[src/rtl/tile_map_sequencer_if.sv]
// Tile-draw request bus plus map ROM port shared by the
// sequencer (master) and the tile drawer / ROM side (slave).
interface tile_map_sequencer_if #(
    parameter int MAP_COLS_LOG2 = 6
);
    logic                     draw;
    logic                     drawDone;
    logic [7:0]               tile_id;
    logic [7:0]               origin_x;
    logic [6:0]               origin_y;
    logic [MAP_COLS_LOG2+3:0] map_addr;
    logic [7:0]               rom_data;

    modport master (
        output draw,
        output tile_id,
        output origin_x,
        output origin_y,
        output map_addr,
        input  drawDone,
        input  rom_data
    );

    modport slave (
        input  draw,
        input  tile_id,
        input  origin_x,
        input  origin_y,
        input  map_addr,
        output drawDone,
        output rom_data
    );
endinterface

[src/rtl/tile_map_sequencer.sv]
// Walks the visible tile grid row-major, fetches scrolled tile
// indices from the map ROM and issues one draw per tile.
module tile_map_sequencer #(
    parameter int SCREEN_COLS   = 20,
    parameter int SCREEN_ROWS   = 15,
    parameter int MAP_COLS_LOG2 = 6,
    parameter int TILE_LOG2     = 3
) (
    input  logic                     clock,
    input  logic                     resetn,
    input  logic                     start,
    input  logic [MAP_COLS_LOG2-1:0] scroll_col,
    output logic                     busy,
    output logic                     frame_done,
    tile_map_sequencer_if.master     bus
);
    localparam int CW = 8 - TILE_LOG2;
    localparam int RW = 7 - TILE_LOG2;

    localparam logic [CW-1:0] LAST_COL = CW'(SCREEN_COLS - 1);
    localparam logic [RW-1:0] LAST_ROW = RW'(SCREEN_ROWS - 1);

    localparam logic [2:0] S_IDLE  = 3'd0;
    localparam logic [2:0] S_FETCH = 3'd1;
    localparam logic [2:0] S_LATCH = 3'd2;
    localparam logic [2:0] S_REQ   = 3'd3;
    localparam logic [2:0] S_WAIT  = 3'd4;
    localparam logic [2:0] S_ADV   = 3'd5;
    localparam logic [2:0] S_FIN   = 3'd6;

    logic [2:0]               r_state;
    logic [CW-1:0]            r_col;
    logic [RW-1:0]            r_row;
    logic [MAP_COLS_LOG2-1:0] r_scroll;
    logic [7:0]               r_tile;

    logic                     w_last_col;
    logic                     w_last_row;
    logic [MAP_COLS_LOG2-1:0] w_map_col;

    assign w_last_col = (r_col == LAST_COL);
    assign w_last_row = (r_row == LAST_ROW);
    // Map column wraps naturally; no carry into the row field.
    assign w_map_col  = r_scroll + MAP_COLS_LOG2'(r_col);

    assign bus.map_addr = {r_row, w_map_col};
    assign bus.origin_x = {r_col, {TILE_LOG2{1'b0}}};
    assign bus.origin_y = {r_row, {TILE_LOG2{1'b0}}};
    assign bus.tile_id  = r_tile;
    assign bus.draw     = (r_state == S_REQ);
    assign busy         = (r_state != S_IDLE);
    assign frame_done   = (r_state == S_FIN);

    always_ff @(posedge clock or negedge resetn) begin
        if (!resetn) begin
            r_state  <= S_IDLE;
            r_col    <= '0;
            r_row    <= '0;
            r_scroll <= '0;
            r_tile   <= '0;
        end else begin
            unique case (r_state)
                S_IDLE: begin
                    if (start) begin
                        r_scroll <= scroll_col;
                        r_row    <= '0;
                        r_col    <= '0;
                        r_state  <= S_FETCH;
                    end
                end
                S_FETCH: r_state <= S_LATCH;
                S_LATCH: begin
                    r_tile  <= bus.rom_data;
                    r_state <= S_REQ;
                end
                // A high drawDone here is just an idle drawer, not completion.
                S_REQ: begin
                    if (!bus.drawDone) r_state <= S_WAIT;
                end
                S_WAIT: begin
                    if (bus.drawDone) begin
                        if (w_last_col && w_last_row) r_state <= S_FIN;
                        else                          r_state <= S_ADV;
                    end
                end
                S_ADV: begin
                    if (w_last_col) begin
                        r_col <= '0;
                        r_row <= r_row + 1'b1;
                    end else begin
                        r_col <= r_col + 1'b1;
                    end
                    r_state <= S_FETCH;
                end
                S_FIN:   r_state <= S_IDLE;
                default: r_state <= S_IDLE;
            endcase
        end
    end
endmodule
[src/flat_wrapper.sv]
// flat-port wrapper written by rule: the top's interface ports become plain ports
module tile_map_sequencer_flat 
#(
    parameter int SCREEN_COLS   = 20,
    parameter int SCREEN_ROWS   = 15,
    parameter int MAP_COLS_LOG2 = 6,
    parameter int TILE_LOG2     = 3
)
  (clock, resetn, start, scroll_col, busy, frame_done, bus_draw, bus_tile_id, bus_origin_x, bus_origin_y, bus_map_addr, bus_drawDone, bus_rom_data);
  tile_map_sequencer_if #(.MAP_COLS_LOG2(MAP_COLS_LOG2)) bus_i ();
  input  logic clock;
  input  logic resetn;
  input  logic start;
  input  logic [MAP_COLS_LOG2-1:0] scroll_col;
  output logic busy;
  output logic frame_done;
  output wire logic [$bits(bus_i.draw)-1:0] bus_draw;
  output wire logic [$bits(bus_i.tile_id)-1:0] bus_tile_id;
  output wire logic [$bits(bus_i.origin_x)-1:0] bus_origin_x;
  output wire logic [$bits(bus_i.origin_y)-1:0] bus_origin_y;
  output wire logic [$bits(bus_i.map_addr)-1:0] bus_map_addr;
  input wire logic [$bits(bus_i.drawDone)-1:0] bus_drawDone;
  input wire logic [$bits(bus_i.rom_data)-1:0] bus_rom_data;
  assign bus_draw = bus_i.draw;
  assign bus_tile_id = bus_i.tile_id;
  assign bus_origin_x = bus_i.origin_x;
  assign bus_origin_y = bus_i.origin_y;
  assign bus_map_addr = bus_i.map_addr;
  assign bus_i.drawDone = bus_drawDone;
  assign bus_i.rom_data = bus_rom_data;
  tile_map_sequencer #(.SCREEN_COLS(SCREEN_COLS), .SCREEN_ROWS(SCREEN_ROWS), .MAP_COLS_LOG2(MAP_COLS_LOG2), .TILE_LOG2(TILE_LOG2)) u_core (.clock(clock), .resetn(resetn), .start(start), .scroll_col(scroll_col), .busy(busy), .frame_done(frame_done), .bus(bus_i));
endmodule
[config.mk]
export PLATFORM = asap7
export DESIGN_NAME = tile_map_sequencer_flat
export DESIGN_NICKNAME = d
export VERILOG_FILES = /design/src/rtl/tile_map_sequencer_if.sv /design/src/rtl/tile_map_sequencer.sv /design/src/flat_wrapper.sv
export SDC_FILE = /design/constraint.sdc
export NUM_CORES = 1
export LEC_CHECK = 0
export ABC_AREA = 1
export BUFFER_PORTS_ARGS = -buffer_cell BUFx2_ASAP7_75t_R
export CORE_AREA = 0.5 0.5 7.5 7.7
export CORNER = BC
export DETAILED_ROUTE_END_ITERATION = 10
export DIE_AREA = 0 0 8 8.2
export PLACE_DENSITY = 0.85
export SLEW_MARGIN = 25
export SYNTH_ARGS = -nofsm -noshare
export SYNTH_HDL_FRONTEND = slang
export SYNTH_SLANG_ARGS = --single-unit
export TNS_END_PERCENT = 50
[constraint.sdc]
# times in ps, capacitances in fF
create_clock -name clock -period 245 [get_ports clock]
set_input_delay 36.75 -clock clock [delete_from_list [all_inputs] [get_ports clock]]
set_output_delay 36.75 -clock clock [all_outputs]
set_load 2 [all_outputs]
# ---- Word level (Yosys, flattened, before mapping)
# Index checks and enable logic that the tools add are counted.
dict set report op_classes {
  n_eq_ne 12
  n_mux 11
  n_reduce_logical 8
  add_sub_neg 3
}
# operator count
set op_table {}
lappend op_table {{one-hot mux 3 bit (6 select lines)} 1}
lappend op_table {{two-way mux 5 bit} 2}
lappend op_table {{one-hot mux 5 bit (2 select lines)} 1}
lappend op_table {{== test 3 bit (second input constant)} 3}
lappend op_table {{two-way mux 3 bit} 3}
lappend op_table {{two-way mux 4 bit} 2}
lappend op_table {{one-hot mux 4 bit (2 select lines)} 1}
lappend op_table {{adder 6 x 5 -> 6 bit} 1}
lappend op_table {{== test 3 x 2 -> 1 bit (second input constant)} 2}
lappend op_table {{inequality test 2 bit (second input constant)} 3}
lappend op_table {{AND reduction 3 bit} 2}
lappend op_table {{adder 5 x 1 -> 5 bit (second input constant)} 1}
lappend op_table {{== test 5 bit (second input constant)} 1}
lappend op_table {{adder 4 x 1 -> 4 bit (second input constant)} 1}
lappend op_table {{== test 4 bit (second input constant)} 1}
lappend op_table {{AND reduction 2 bit} 2}
lappend op_table {{== test 3 x 1 -> 1 bit (second input constant)} 1}
lappend op_table {{zero test 3 bit} 1}
lappend op_table {{nonzero test 3 bit} 1}
lappend op_table {{two-way mux 2 bit} 1}
lappend op_table {{inequality test 2 x 1 -> 1 bit (second input constant)} 1}
lappend op_table {{nonzero test 2 bit} 1}
lappend op_table {{logical AND 1 bit} 1}
dict set report totals {
  regBits 26
  elab_cells 39
  in_bits 18
  out_inout_bits 36
}

# ---- Longest topological paths before layout
# Gate-level depths: netlist of the first run.
dict set report logic_depth {
  depth_word 5
  depth_mapped 7
  depth_no_buf 7
}

# ---- Worst setup path before layout of the first run
# OpenSTA, ideal clock, no wires.
dict set report synth_path {
  kind {reg-to-output}
  from {register u_core.r_col[1]}
  to {output port bus_map_addr[4]}
  slack_ps 39.0
  required_ps 208.2
  stages_incl_launch_ff 7
  path_buffers 0
  t_arrival_ps 169.2
  cell_sequence {DFFASRHQNx1 > INVx1 > FAx1 > INVx1 > AOI211x1 > NOR2x1 > XNOR2x2}
}
dict set report synth_via {
  elab_chain_len 1
}
# element line
set synth_rtl {}
lappend synth_rtl {{start: declaration} tile_map_sequencer.sv:32} ;# logic [CW-1:0] r_col;
lappend synth_rtl {{start signal: assignment} tile_map_sequencer.sv:91} ;# r_col <= r_col + 1'b1;
lappend synth_rtl {{adder 6 x 5 -> 6 bit} tile_map_sequencer.sv:44} ;# assign w_map_col = r_scroll + MAP_COLS_LOG2'(r_col);
lappend synth_rtl {{end: declaration} flat_wrapper.sv:21} ;# output wire logic [$bits(bus_i.map_addr)-1:0] bus_map_addr;
# No other way between the ends.

# ---- Worst setup path in the final report of the first run
dict set report layout_path {
  from {register u_core.r_col[0]}
  to {output port bus_map_addr[4]}
}
# The elaborated chain is that of the path after synthesis.

==> summary.txt, run 1 <==
Status -> complete, no violations
Largest cells by area after synthesis -> DFFASRHQNx1 (39%), NAND2x1 (11%), NOR2x1 (8.0%)
Switching Fraction -> 42.25%
Largest net degree at the start of global routing -> 27
Syn Inst Count -> 191
Post-synth top flop -> DFFASRHQNx1
Share of the synthesized area in the top cell type -> 39.08%
DRT Pass-1 Iters -> 2
Starting Density -> 51.98%
CP max FO -> 2
Top cell by count, worst path -> NOR2x1
Mean Syn Cell Area -> 0.1321 µm²
Synthesis-to-layout area growth -> 23.41%
Req. time, crit path -> 208 ps
CP max-delay cell -> DFFASRHQNx1
Post-synthesis async set-or-reset flop share -> 100.0%
Slew @ Worst Pin -> 84.65 ps
Vias in the first global route -> 1734
Dpl cells -> 308
Post-synthesis compound-gate area fraction -> 15.90%
Vias post-DR -> 1669
Nets -> 283
RD Place Congestion -> 0.5024
Residual DRC -> 0
Worst path cell trace -> NOR2x1 -> FAx1 -> INVx1 -> AOI211x1 -> NOR2x1 -> XNOR2x2 -> BUFx3
Post-synthesis sequential area ratio -> 39.08%
Top-count cell post-synth -> NAND2x1
Endpoints failing setup -> 0
Max Slew Vio Count -> 0
Final total power -> 0.0008941 W
Core ar. -> 48.52 µm²
Clock-pin slew on the worst setup and hold paths -> 31 ps
PortBufs -> 47
Crit end category -> primary output
Share of layout cells above drive strength 1 -> 35.36%
Sw power -> 0.0003777 W
Worst reg2reg startpoint -> u_core.r_state[1]
Die height -> 8.200 µm
Die area -> 65.60 µm²
Flops & latches, synth -> 26
Tot GR Track Use -> 8.027%
Synthesis Warnings -> 1
Max-cap violations -> 0
Mapped Area -> 25.22 µm²
H-tree Lvls -> 1
Post-synthesis adder-cell area fraction -> 1.329%
Fmax -> 4135 MHz
Routed WL -> 399 µm
Final critical-path share of the clock period -> 98.70%
Layout Cells excl Fill -> 315
WS Path Type -> reg2out
R2R Path End -> u_core.r_row[1]
R2r setup slk -> 62 ps
Ports -> 54
Worst r2r path cells -> 6
Crit-path max cell delay -> 50 ps
Logic pwr share -> 59.1%
PD cells -> 28720 nW/µm²
Clock Sinks -> 26
HP Class -> in2async
XOR/XNOR Fraction of Synth Area -> 7.630%
Total CTS buffers -> 3
Die span in x -> 8 µm
Routed Antenna Nets -> 0
Largest family of logic cells by synthesized area -> simple AND/OR/NAND/NOR gates
Worst path bufs/invs -> 2
Final hold violations -> 0
Clock root buffer -> BUFx2
First-pass GRT wire length -> 682 µm
Wire per inst -> 1.267 µm
Grt total ovfl -> 0
Final min period -> 241.8 ps
Post-synthesis simple-gate area fraction -> 24.74%
RSZ-0062 raised after global routing -> true
Row Count -> 26
Area post-placement -> 30.46 µm²
Via-to-Cell Ratio -> 5.298
Post-synth top area cell -> DFFASRHQNx1
Sequential share of power -> 31.7%
CTS tree -> built
Post-synth cell types -> 34
Design area -> 31.13 µm²
Antenna Cells -> 0
Worst Setup Start Kind -> flop
Top delay family on crit path -> flip-flops
Worst EP arrival -> 205 ps
CTS Hold Bufs -> 0
Hold_ws -> 6.532 ps
Worst-skew pair later-pin latency -> 37 ps
Clock Path Buffers -> 2
Leakage -> 16.10 nW
DRT iter0 DRCs -> 28
Worst slew margin -> 73.55%
Post-Route Skew -> 3.214 ps
HPWL after detailed placement -> 319.4 µm
Peak supply drop -> 5933 µV
Clock power frac -> 9.2%
Pint -> 0.0005163 W
Most frequent cells after synthesis -> NAND2x1 (31), INVx1 (27), DFFASRHQNx1 (26), NOR2x1 (23), AO21x1 (11)
[state kept, by name (all words and copies together) (netlist names)]
| signal | cells |
|---|---|
| u_core.r_scroll | 6 |
| u_core.bus.tile_id | 8 |
| u_core.r_state | 3 |
| u_core.r_col | 5 |
| u_core.r_row | 4 |
[layer usage]
| metal | part of all wire [%] | track usage, % | wire, µm |
|---|---|---|---|
| M7 | 0 | 0 | 0 |
| M6 | 0 | 0 | 0 |
| M5 | 6.0 | 3.706 | 24 |
| M4 | 5.0 | 1.788 | 20 |
| M3 | 53 | 17.95 | 213 |
| M2 | 35 | 15.46 | 140 |
[how the worst max path moves through the flow]
stage,from,end,slack (ps),cells after the start
2_1_floorplan,u_core.r_col[1],bus_map_addr[4],39,6
3_3_place_gp,u_core.r_scroll[0],bus_map_addr[4],41,7
3_5_place_dp,u_core.r_scroll[0],bus_map_addr[4],38,7
4_1_cts,u_core.r_col[2],bus_map_addr[5],2,6
5_1_grt,u_core.r_scroll[0],bus_map_addr[4],-5,7
6_report,u_core.r_col[0],bus_map_addr[4],3,7
[final cells by class]
cell class | instances | area (µm²)
Tie cell | 32 | 1.400
Clock buffer | 4 | 0.3937
Fill cell | 305 | 17.39
Multi-Input combinational cell | 117 | 12.51
Inverter | 31 | 1.487
Tap cell | 52 | 1.516
Timing Repair Buffer | 53 | 3.966
Sequential cell | 26 | 9.856
[stage by stage]
stage,setup TNS [ps],util [%],worst slack [ps]
floorplan,0,-,39.00
global placement,0,62.77,41.24
detailed placement,0,62.77,38.47
CTS,0,63.94,1.660
global route,-5.264,64.15,-5.264
finish,0,64.15,3.179
[cells by family after synthesis]
kind of cell	after synthesis
and+or+nand+nor	66
DFF	26
buffers and inverters	46
AOI/OAI and AO/OA	37
adders and majority gates	2
other	2
xor gates and xnor gates	12
[what timing repair did]
action / in CTS / in global routing
setup buffers: 2 / 1
pin swaps: 1 / 3
gates resized for setup: 0 / 1
setup endpoints to repair: 1 / 2
[power groups by stage]
stage	Sequential (W)	Combinational [W]	Clock [W]
after floorplan	0.000294	0.000411	0
after global placement	0.000292	0.000507	0
after detailed placement	0.000294	0.000511	0
after CTS	0.000284	0.000527	0.0000844
after global routing	0.000287	0.000552	0.0000883
final	0.000283	0.000528	0.0000826
[cells in the final DEF (no fill, tap or decap)]
master and n:
AND2x2 1, AND3x1 2, AND4x2 1, AO21x1 11, AO21x2 1, AO22x1 1, AOI211x1 1, AOI21x1 4
AOI22x1 1, BUFx2 49, BUFx3 7, BUFx8 1, DFFASRHQNx1 26, FAx1 1, INVx1 27, INVx2 2
INVx4 1, INVx5 1, MAJx2 1, NAND2x1 31, NAND2x2 2, NAND3x1 1, NOR2x1 23, NOR2x2 3
NOR3x1 1, OA211x2 1, OA21x2 9, OAI21x1 6, OAI22x1 2, OR2x2 1, TIEHIx1 26, TIELOx1 6
XNOR2x2 5, XOR2x2 7
Power figures use the tool's default switching activity.
==> run 2, diff against run 1 <==
--- a/config.mk
+++ b/config.mk
@@ -9,6 +9,7 @@
 export BUFFER_PORTS_ARGS = -buffer_cell BUFx2_ASAP7_75t_R
 export CORE_AREA = 0.5 0.5 7.5 7.7
 export CORNER = BC
+export CTS_BUF_LIST = BUFx16f_ASAP7_75t_R
 export DETAILED_ROUTE_END_ITERATION = 10
 export DIE_AREA = 0 0 8 8.2
 export PLACE_DENSITY = 0.85
==> run 2 against run 1 <==
Sequential cell count stayed put. Critical endpoint unchanged. Total power up 9.3%. Final area increased by 1.4%. Routed wire length rose by 0.50%. Highest routed layer unchanged. First-iteration DRC count increased by 21%. Largest power group unchanged. Clock skew shrank 1.8 ps. Sequential power is 2% higher. Critical path depth unchanged. Clock-buffer cell count decreased by 1. Maximum frequency up 3.9%. Setup slack improved by 9.0 ps.
==> summary.txt, run 2 (synthesized netlist as in run 1, its figures left out) <==
Status -> complete, no violations
Worst EP arrival -> 196 ps (-9 ps)
Share of layout cells above drive strength 1 -> 34.87% (-0.50 points)
Die area -> 65.60 µm² (unchanged)
Max Slew Vio Count -> 0 (unchanged)
RD Place Congestion -> 0.5024 (unchanged)
Residual DRC -> 0 (unchanged)
CP max FO -> 4 (+2)
Top cell by count, worst path -> INVx1
DRT Pass-1 Iters -> 2 (unchanged)
Top Usage Layer GRT -> M3
HP Class -> in2async
Synthesis-to-layout area growth -> 25.15%
Final critical-path share of the clock period -> 95.04% (-3.7 points)
Leakage -> 16.58 nW (+3.0%)
Routed Antenna Nets -> 0 (unchanged)
Row Count -> 26 (unchanged)
Die height -> 8.200 µm (unchanged)
Hold_ws -> 19.72 ps (+13.19 ps)
Largest net degree at the start of global routing -> 27 (unchanged)
Crit-path max cell delay -> 53 ps (+3 ps)
HPWL after detailed placement -> 319.4 µm (unchanged)
Post-cts sizing count -> 0 (unchanged)
Peak supply drop -> 6729 µV (+13%)
Final min period -> 232.8 ps (-8.973 ps)
Clock root buffer -> BUFx16f
CTS Hold Bufs -> 0 (unchanged)
M3 usage in global routing -> 18.40% (+0.44 points)
Fmax -> 4295 MHz (+3.9%)
First-pass GRT wire length -> 685 µm (+0.44%)
Most common cell after layout, fill and taps aside -> BUFx2
Post-Route Skew -> 1.461 ps (-1.753 ps)
Via-to-Cell Ratio -> 5.323 (+0.46%)
Worst Setup Start Kind -> flop
Max-cap violations -> 0 (unchanged)
Nets -> 281 (-0.71%)
Core ar. -> 48.52 µm² (unchanged)
CTS tree -> built
Crit end category -> primary output
Vias post-DR -> 1666 (-0.18%)
Endpoints failing setup -> 0 (unchanged)
Starting Density -> 51.98% (unchanged)
Final total power -> 0.0009772 W (+9.3%)
Postcts setup bufs -> 0 (-2)
Clock Path Buffers -> 2 (unchanged)
CP max-delay cell -> DFFASRHQNx1
RSZ-0062 raised after global routing -> false
Antenna Cells -> 0 (unchanged)
Slew @ Worst Pin -> 85.25 ps (+0.5924 ps)
Clock-pin slew on the worst setup and hold paths -> 9 ps (-22 ps)
DRT iter0 DRCs -> 34 (+21%)
Final hold violations -> 0 (unchanged)
Routed WL -> 401 µm (+0.50%)
Total CTS buffers -> 3 (unchanged)
Die span in x -> 8 µm (unchanged)
Wire per inst -> 1.281 µm (+1.1%)
Max FFs per register -> 8 (unchanged)
Tot GR Track Use -> 8.094% (+0.067 points)
Fillcell total -> 295 (-3.3%)
Grt M2 use -> 15.40% (-0.058 points)
Worst path cell trace -> INVx1 -> FAx1 -> INVx1 -> AOI211x1 -> NOR2x1 -> XNOR2x2 -> BUFx2
Worst-skew pair later-pin latency -> 29 ps (-8 ps)
Ports -> 54 (unchanged)
Vias in the first global route -> 1747 (+0.75%)
WS Path Type -> reg2out
Most frequent cells in the layout -> BUFx2 (47), NAND2x1 (31), INVx1 (27)
Worst slew margin -> 73.36% (-0.19 points)
Grt total ovfl -> 0 (unchanged)
Sum Neg Setup Slack -> 0 ps (unchanged)
M4 GRT Util -> 2.096% (+0.31 points)
Clock Sinks -> 26 (unchanged)
Req. time, crit path -> 208 ps (about the same)
H-tree Lvls -> 1 (unchanged)
PortBufs -> 47 (unchanged)
PD cells -> 30960 nW/µm² (+7.8%)
==> run 2: final timing paths <==
| check | slack, ps | endpoint | from | cells past startpoint |
|---|---|---|---|---|
| worst min-delay path | 20 | u_core.r_state[2] | resetn | 1 |
| max in group asynchronous | 206 | u_core.bus.tile_id[2] | resetn | 1 |
| worst max register to register | 64 | u_core.r_row[1] | u_core.r_state[1] | 6 |
| worst max-delay path | 12 | bus_map_addr[4] | u_core.r_scroll[1] | 7 |
| worst min register to register | 49 | u_core.bus.tile_id[5] | u_core.bus.tile_id[5] | 2 |
| min in group clock | 21 | u_core.r_scroll[5] | scroll_col[5] | 2 |
==> run 2: report_power, final <==
group / total [W] / switching (W) / internal, W
logic: 0.000516 / 0.000266 / 0.000250
clock network: 0.000172 / 0.0000584 / 0.000113
registers: 0.000290 / 0.0000624 / 0.000227
total: 0.000977 / 0.000386 / 0.000591
==> run 2: critical path: cells and delay by family (launching register included) <==
| kind | cells | cell delay (ps) |
|---|---|---|
| buffers and inverters | 3 | 42 |
| XOR/XNOR | 1 | 25 |
| AND/OR/NAND/NOR | 1 | 11 |
| AO/OA/AOI/OAI | 1 | 16 |
| adder cells (fa/ha/maj) | 1 | 21 |
| flip-flops | 1 | 53 |
==> run 2: area by class of cell <==
type | count | area [µm²] | share of cell area [%]
Clock buffer | 3 | 0.9623 | 3.048
Clock inverter | 1 | 0.05832 | 0.1848
Inverter | 31 | 1.487 | 4.711
Multi-Input combinational cell | 117 | 12.51 | 39.63
Sequential cell | 26 | 9.856 | 31.22
Tap cell | 52 | 1.516 | 4.804
Tie cell | 32 | 1.400 | 4.434
Timing Repair Buffer | 51 | 3.776 | 11.96
==> run 2: metrics by stage <==
step | worst slack [ps] | utilization [%] | cells | cell area [µm²]
2_1_floorplan | 39.00 | - | 221 | 26.54
5_1_grt | 1.807 | 65.05 | 313 | 31.57
6_report | 12.15 | 65.05 | 313 | 31.57
4_1_cts | 6.811 | 64.87 | 312 | 31.48
3_3_place_gp | 41.24 | 62.77 | 308 | 30.46
3_5_place_dp | 38.47 | 62.77 | 308 | 30.46
==> run 2: layer usage <==
| metal | wire length [µm] | share of wire (%) |
|---|---|---|
| M4 | 21 | 5.2 |
| M5 | 23 | 5.7 |
| M6 | 0 | 0 |
| M2 | 141 | 35 |
| M3 | 216 | 54 |
| M7 | 0 | 0 |
==> run 3, diff against run 2 <==
--- a/config.mk
+++ b/config.mk
@@ -5,14 +5,13 @@
 export SDC_FILE = /design/constraint.sdc
 export NUM_CORES = 1
 export LEC_CHECK = 0
-export ABC_AREA = 1
 export BUFFER_PORTS_ARGS = -buffer_cell BUFx2_ASAP7_75t_R
-export CORE_AREA = 0.5 0.5 7.5 7.7
+export CORE_AREA = 0.5 0.5 7.3 7.5
 export CORNER = BC
 export CTS_BUF_LIST = BUFx16f_ASAP7_75t_R
 export DETAILED_ROUTE_END_ITERATION = 10
-export DIE_AREA = 0 0 8 8.2
-export PLACE_DENSITY = 0.85
+export DIE_AREA = 0 0 7.8 8
+export PLACE_DENSITY = 0.83
 export SLEW_MARGIN = 25
 export SYNTH_ARGS = -nofsm -noshare
 export SYNTH_HDL_FRONTEND = slang
==> run 3 against run 2 <==
Non-clock buffer count increased by 7. Via count increased by 2.4%. Register-to-register slack got worse by 20 ps. Synthesized cell count down 12%. Clock power hardly changed. Critical path type unchanged.
==> summary.txt, run 3 <==
Antenna Cells -> 0 (unchanged)
Req. time, crit path -> 208 ps (about the same)
Status -> complete, no violations
Vias in the first global route -> 1627 (-6.9%)
Logic pwr share -> 51.8% (-1.0 points)
CTS Hold Bufs -> 0 (unchanged)
HP Class -> in2async
Routed Antenna Nets -> 0 (unchanged)
Post-Route Skew -> 1.937 ps (+0.4759 ps)
HPWL after detailed placement -> 309.7 µm (-3.0%)
Largest net degree at the start of global routing -> 27 (unchanged)
Top-count cell post-synth -> DFFASRHQNx1
Most frequent cells in the layout -> BUFx2 (46), DFFASRHQNx1 (26), TIEHIx1 (26)
Core ar. -> 45.56 µm² (-6.1%)
Row Count -> 25 (-3.8%)
Highest metal used -> M5
Post-synth cell types -> 33 (-2.9%)
Nets -> 261 (-7.1%)
Post-synthesis sequential area ratio -> 43.19% (+4.1 points)
Mapped Area -> 22.82 µm² (-9.5%)
Total CTS buffers -> 3 (unchanged)
Ports -> 54 (unchanged)
Post-synthesis compound-gate area fraction -> 15.97% (+0.078 points)
Leakage -> 15.38 nW (-7.2%)
R2R Path End -> u_core.r_state[1]
Die area -> 62.40 µm² (-4.9%)
Final critical-path share of the clock period -> 99.81% (+4.8 points)
Worst EP arrival -> 208 ps (+12 ps)
Post-synthesis async set-or-reset flop share -> 100.0% (unchanged)
Syn Inst Count -> 168 (-12%)
Final hold violations -> 0 (unchanged)
Multi-input gate area -> 10.18 µm² (-19%)
Post-synth top flop -> DFFASRHQNx1
Vias post-DR -> 1706 (+2.4%)
Share of the synthesized area in the top cell type -> 43.19% (+4.1 points)
Routed WL -> 405 µm (+1.0%)
Clock power frac -> 18.5% (+0.9 points)
Clock Path Buffers -> 2 (unchanged)
M2 wire length -> 128 µm (-9.2%)
Final min period -> 244.5 ps (+11.69 ps)
Max-cap violations -> 0 (unchanged)
Wire per inst -> 1.392 µm (+8.6%)
DRT Pass-1 Iters -> 2 (unchanged)
Sum Neg Setup Slack -> 0 ps (unchanged)
H-tree Lvls -> 1 (unchanged)
Largest family of logic cells by synthesized area -> simple AND/OR/NAND/NOR gates
Fillcell total -> 262 (-11%)
Synthesis Warnings -> 1 (unchanged)
RD Place Congestion -> 0.4997 (-0.54%)
Area post-placement -> 28.07 µm² (-7.9%)
Max Slew Vio Count -> 0 (unchanged)
Routed wl M4 -> 42 µm (+100%)
Clock-pin slew on the worst setup and hold paths -> 11 ps (about the same)
Design area -> 29.45 µm² (-6.7%)
CTS tree -> built
Worst reg2reg startpoint -> u_core.r_col[3]
Synthesis-to-layout area growth -> 29.07%
Slew @ Worst Pin -> 100.8 ps (+15.53 ps)
Worst-skew pair later-pin latency -> 30 ps (about the same)
Pint -> 0.0005819 W (-1.5%)
Max FFs per register -> 8 (unchanged)
Die height -> 8 µm (-2.4%)
Crit end category -> primary output
Share of layout cells above drive strength 1 -> 38.17% (+3.3 points)
Post-synthesis simple-gate area fraction -> 18.40% (-6.3 points)
R2r setup slk -> 44 ps (-20 ps)
Sw power -> 0.0003435 W (-11%)
Clock Sinks -> 26 (unchanged)
Worst r2r path cells -> 5 (-1)
Tot GR Track Use -> 8.390% (+0.30 points)
Peak supply drop -> 9728 µV (+45%)
PD cells -> 31420 nW/µm² (+1.5%)
Flops & latches, synth -> 26 (unchanged)
Grt total ovfl -> 0 (unchanged)
DRT iter0 DRCs -> 28 (-18%)
Residual DRC -> 0 (unchanged)
XOR/XNOR Fraction of Synth Area -> 7.029% (-0.60 points)
Most frequent cells after synthesis -> DFFASRHQNx1 (26), AO21x1 (25), INVx1 (22), NOR2x1 (19), BUFx2 (15)
Worst Setup Start Kind -> flop
Mean Syn Cell Area -> 0.1358 µm² (+2.9%)
WS Path Type -> reg2out
WL M3 -> 213 µm (-1.4%)
Most common cell after layout, fill and taps aside -> BUFx2
Starting Density -> 50.08% (-1.9 points)
Via-to-Cell Ratio -> 5.863 (+10%)
Fmax -> 4089 MHz (-4.8%)
Register Area -> 9.856 µm² (unchanged)
PortBufs -> 47 (unchanged)
Clock root buffer -> BUFx16f
Post-synth top area cell -> DFFASRHQNx1
First-pass GRT wire length -> 680 µm (-0.73%)
Switching Fraction -> 37.12% (-2.4 points)
Final total power -> 0.0009255 W (-5.3%)
Sequential share of power -> 29.7% (about the same)
Endpoints failing setup -> 0 (unchanged)
Worst slew margin -> 68.51% (-4.9 points)
RSZ-0062 raised after global routing -> true
CP max FO -> 4 (unchanged)
Post-synthesis adder-cell area fraction -> 3.195% (+1.9 points)
Die span in x -> 7.800 µm (-2.5%)
Largest cells by area after synthesis -> DFFASRHQNx1 (43%), AO21x1 (9.6%), NOR2x1 (7.3%)
## run 3: cells by family (layout without fill, tap and decap cells)
group / count (synthesis) / after routing
compound gates: 37 / 37
buf+inv: 43 / 86
xor+xnor: 10 / 10
fa+ha+maj: 5 / 5
flops: 26 / 26
other cells: 2 / 32
simple gates: 45 / 45
## run 3: critical path: stages, from the launching register on
cell and delay (ps):
DFFASRHQNx1 50, OR3x1 25, AO32x1 25, MAJx2 22, MAJx2 21, XOR2x2 23, BUFx3 13
## run 3: cell type report
class,instances,share of cell area (%)
Clock buffer,3,3.267
Multi-Input combinational cell,97,34.55
Inverter,24,3.861
Clock inverter,1,0.1980
Timing Repair Buffer,58,14.95
Tie cell,32,4.752
Tap cell,50,4.950
Sequential cell,26,33.47
## run 3: stage by stage
stage               instances  util, %  worst slack [ps]  hold slack [ps]
floorplan                 198        -             37.67            19.85
global placement          283    61.60             24.39            45.64
CTS                       289    64.26           -0.5351            20.25
finish                    291    64.64            0.4608            19.26
detailed placement        283    61.60             22.33            45.92
global route              291    64.64            -3.787            19.66
## run 3: worst max-delay path by stage
stage / depth (start not counted) / slack (ps) / startpoint / to
after CTS: 6 / -0.5 / u_core.r_col[0] / bus_map_addr[5]
after floorplan: 5 / 38 / u_core.r_scroll[2] / bus_map_addr[5]
after global placement: 6 / 24 / u_core.r_scroll[0] / bus_map_addr[5]
after detailed placement: 6 / 22 / u_core.r_scroll[0] / bus_map_addr[5]
final: 6 / 0.5 / u_core.r_col[0] / bus_map_addr[5]
after global routing: 6 / -4 / u_core.r_scroll[0] / bus_map_addr[5]
## run 3: power groups by stage
stage | combinational, W | sequential, W | clock [W]
final | 0.000480 | 0.000274 | 0.000171
after global routing | 0.000499 | 0.000278 | 0.000176
after detailed placement | 0.000463 | 0.000279 | 0
after global placement | 0.000461 | 0.000276 | 0
after CTS | 0.000474 | 0.000275 | 0.000172
after floorplan | 0.000365 | 0.000276 | 0
## run 3: layer usage
metal	GRT usage [%]	vias up
M7	0	-
M6	0	0
M5	3.057	0
M4	2.123	36
M3	17.67	123
M2	17.90	893
M1	-	654
## run 3: timing repair
item / in CTS / in global routing
resized for setup: 1 / 0
endpoints found under the hold margin: 0 / 0
setup endpoints to repair: 2 / 2
pin swaps: 3 / 3
setup buffers: 2 / 2
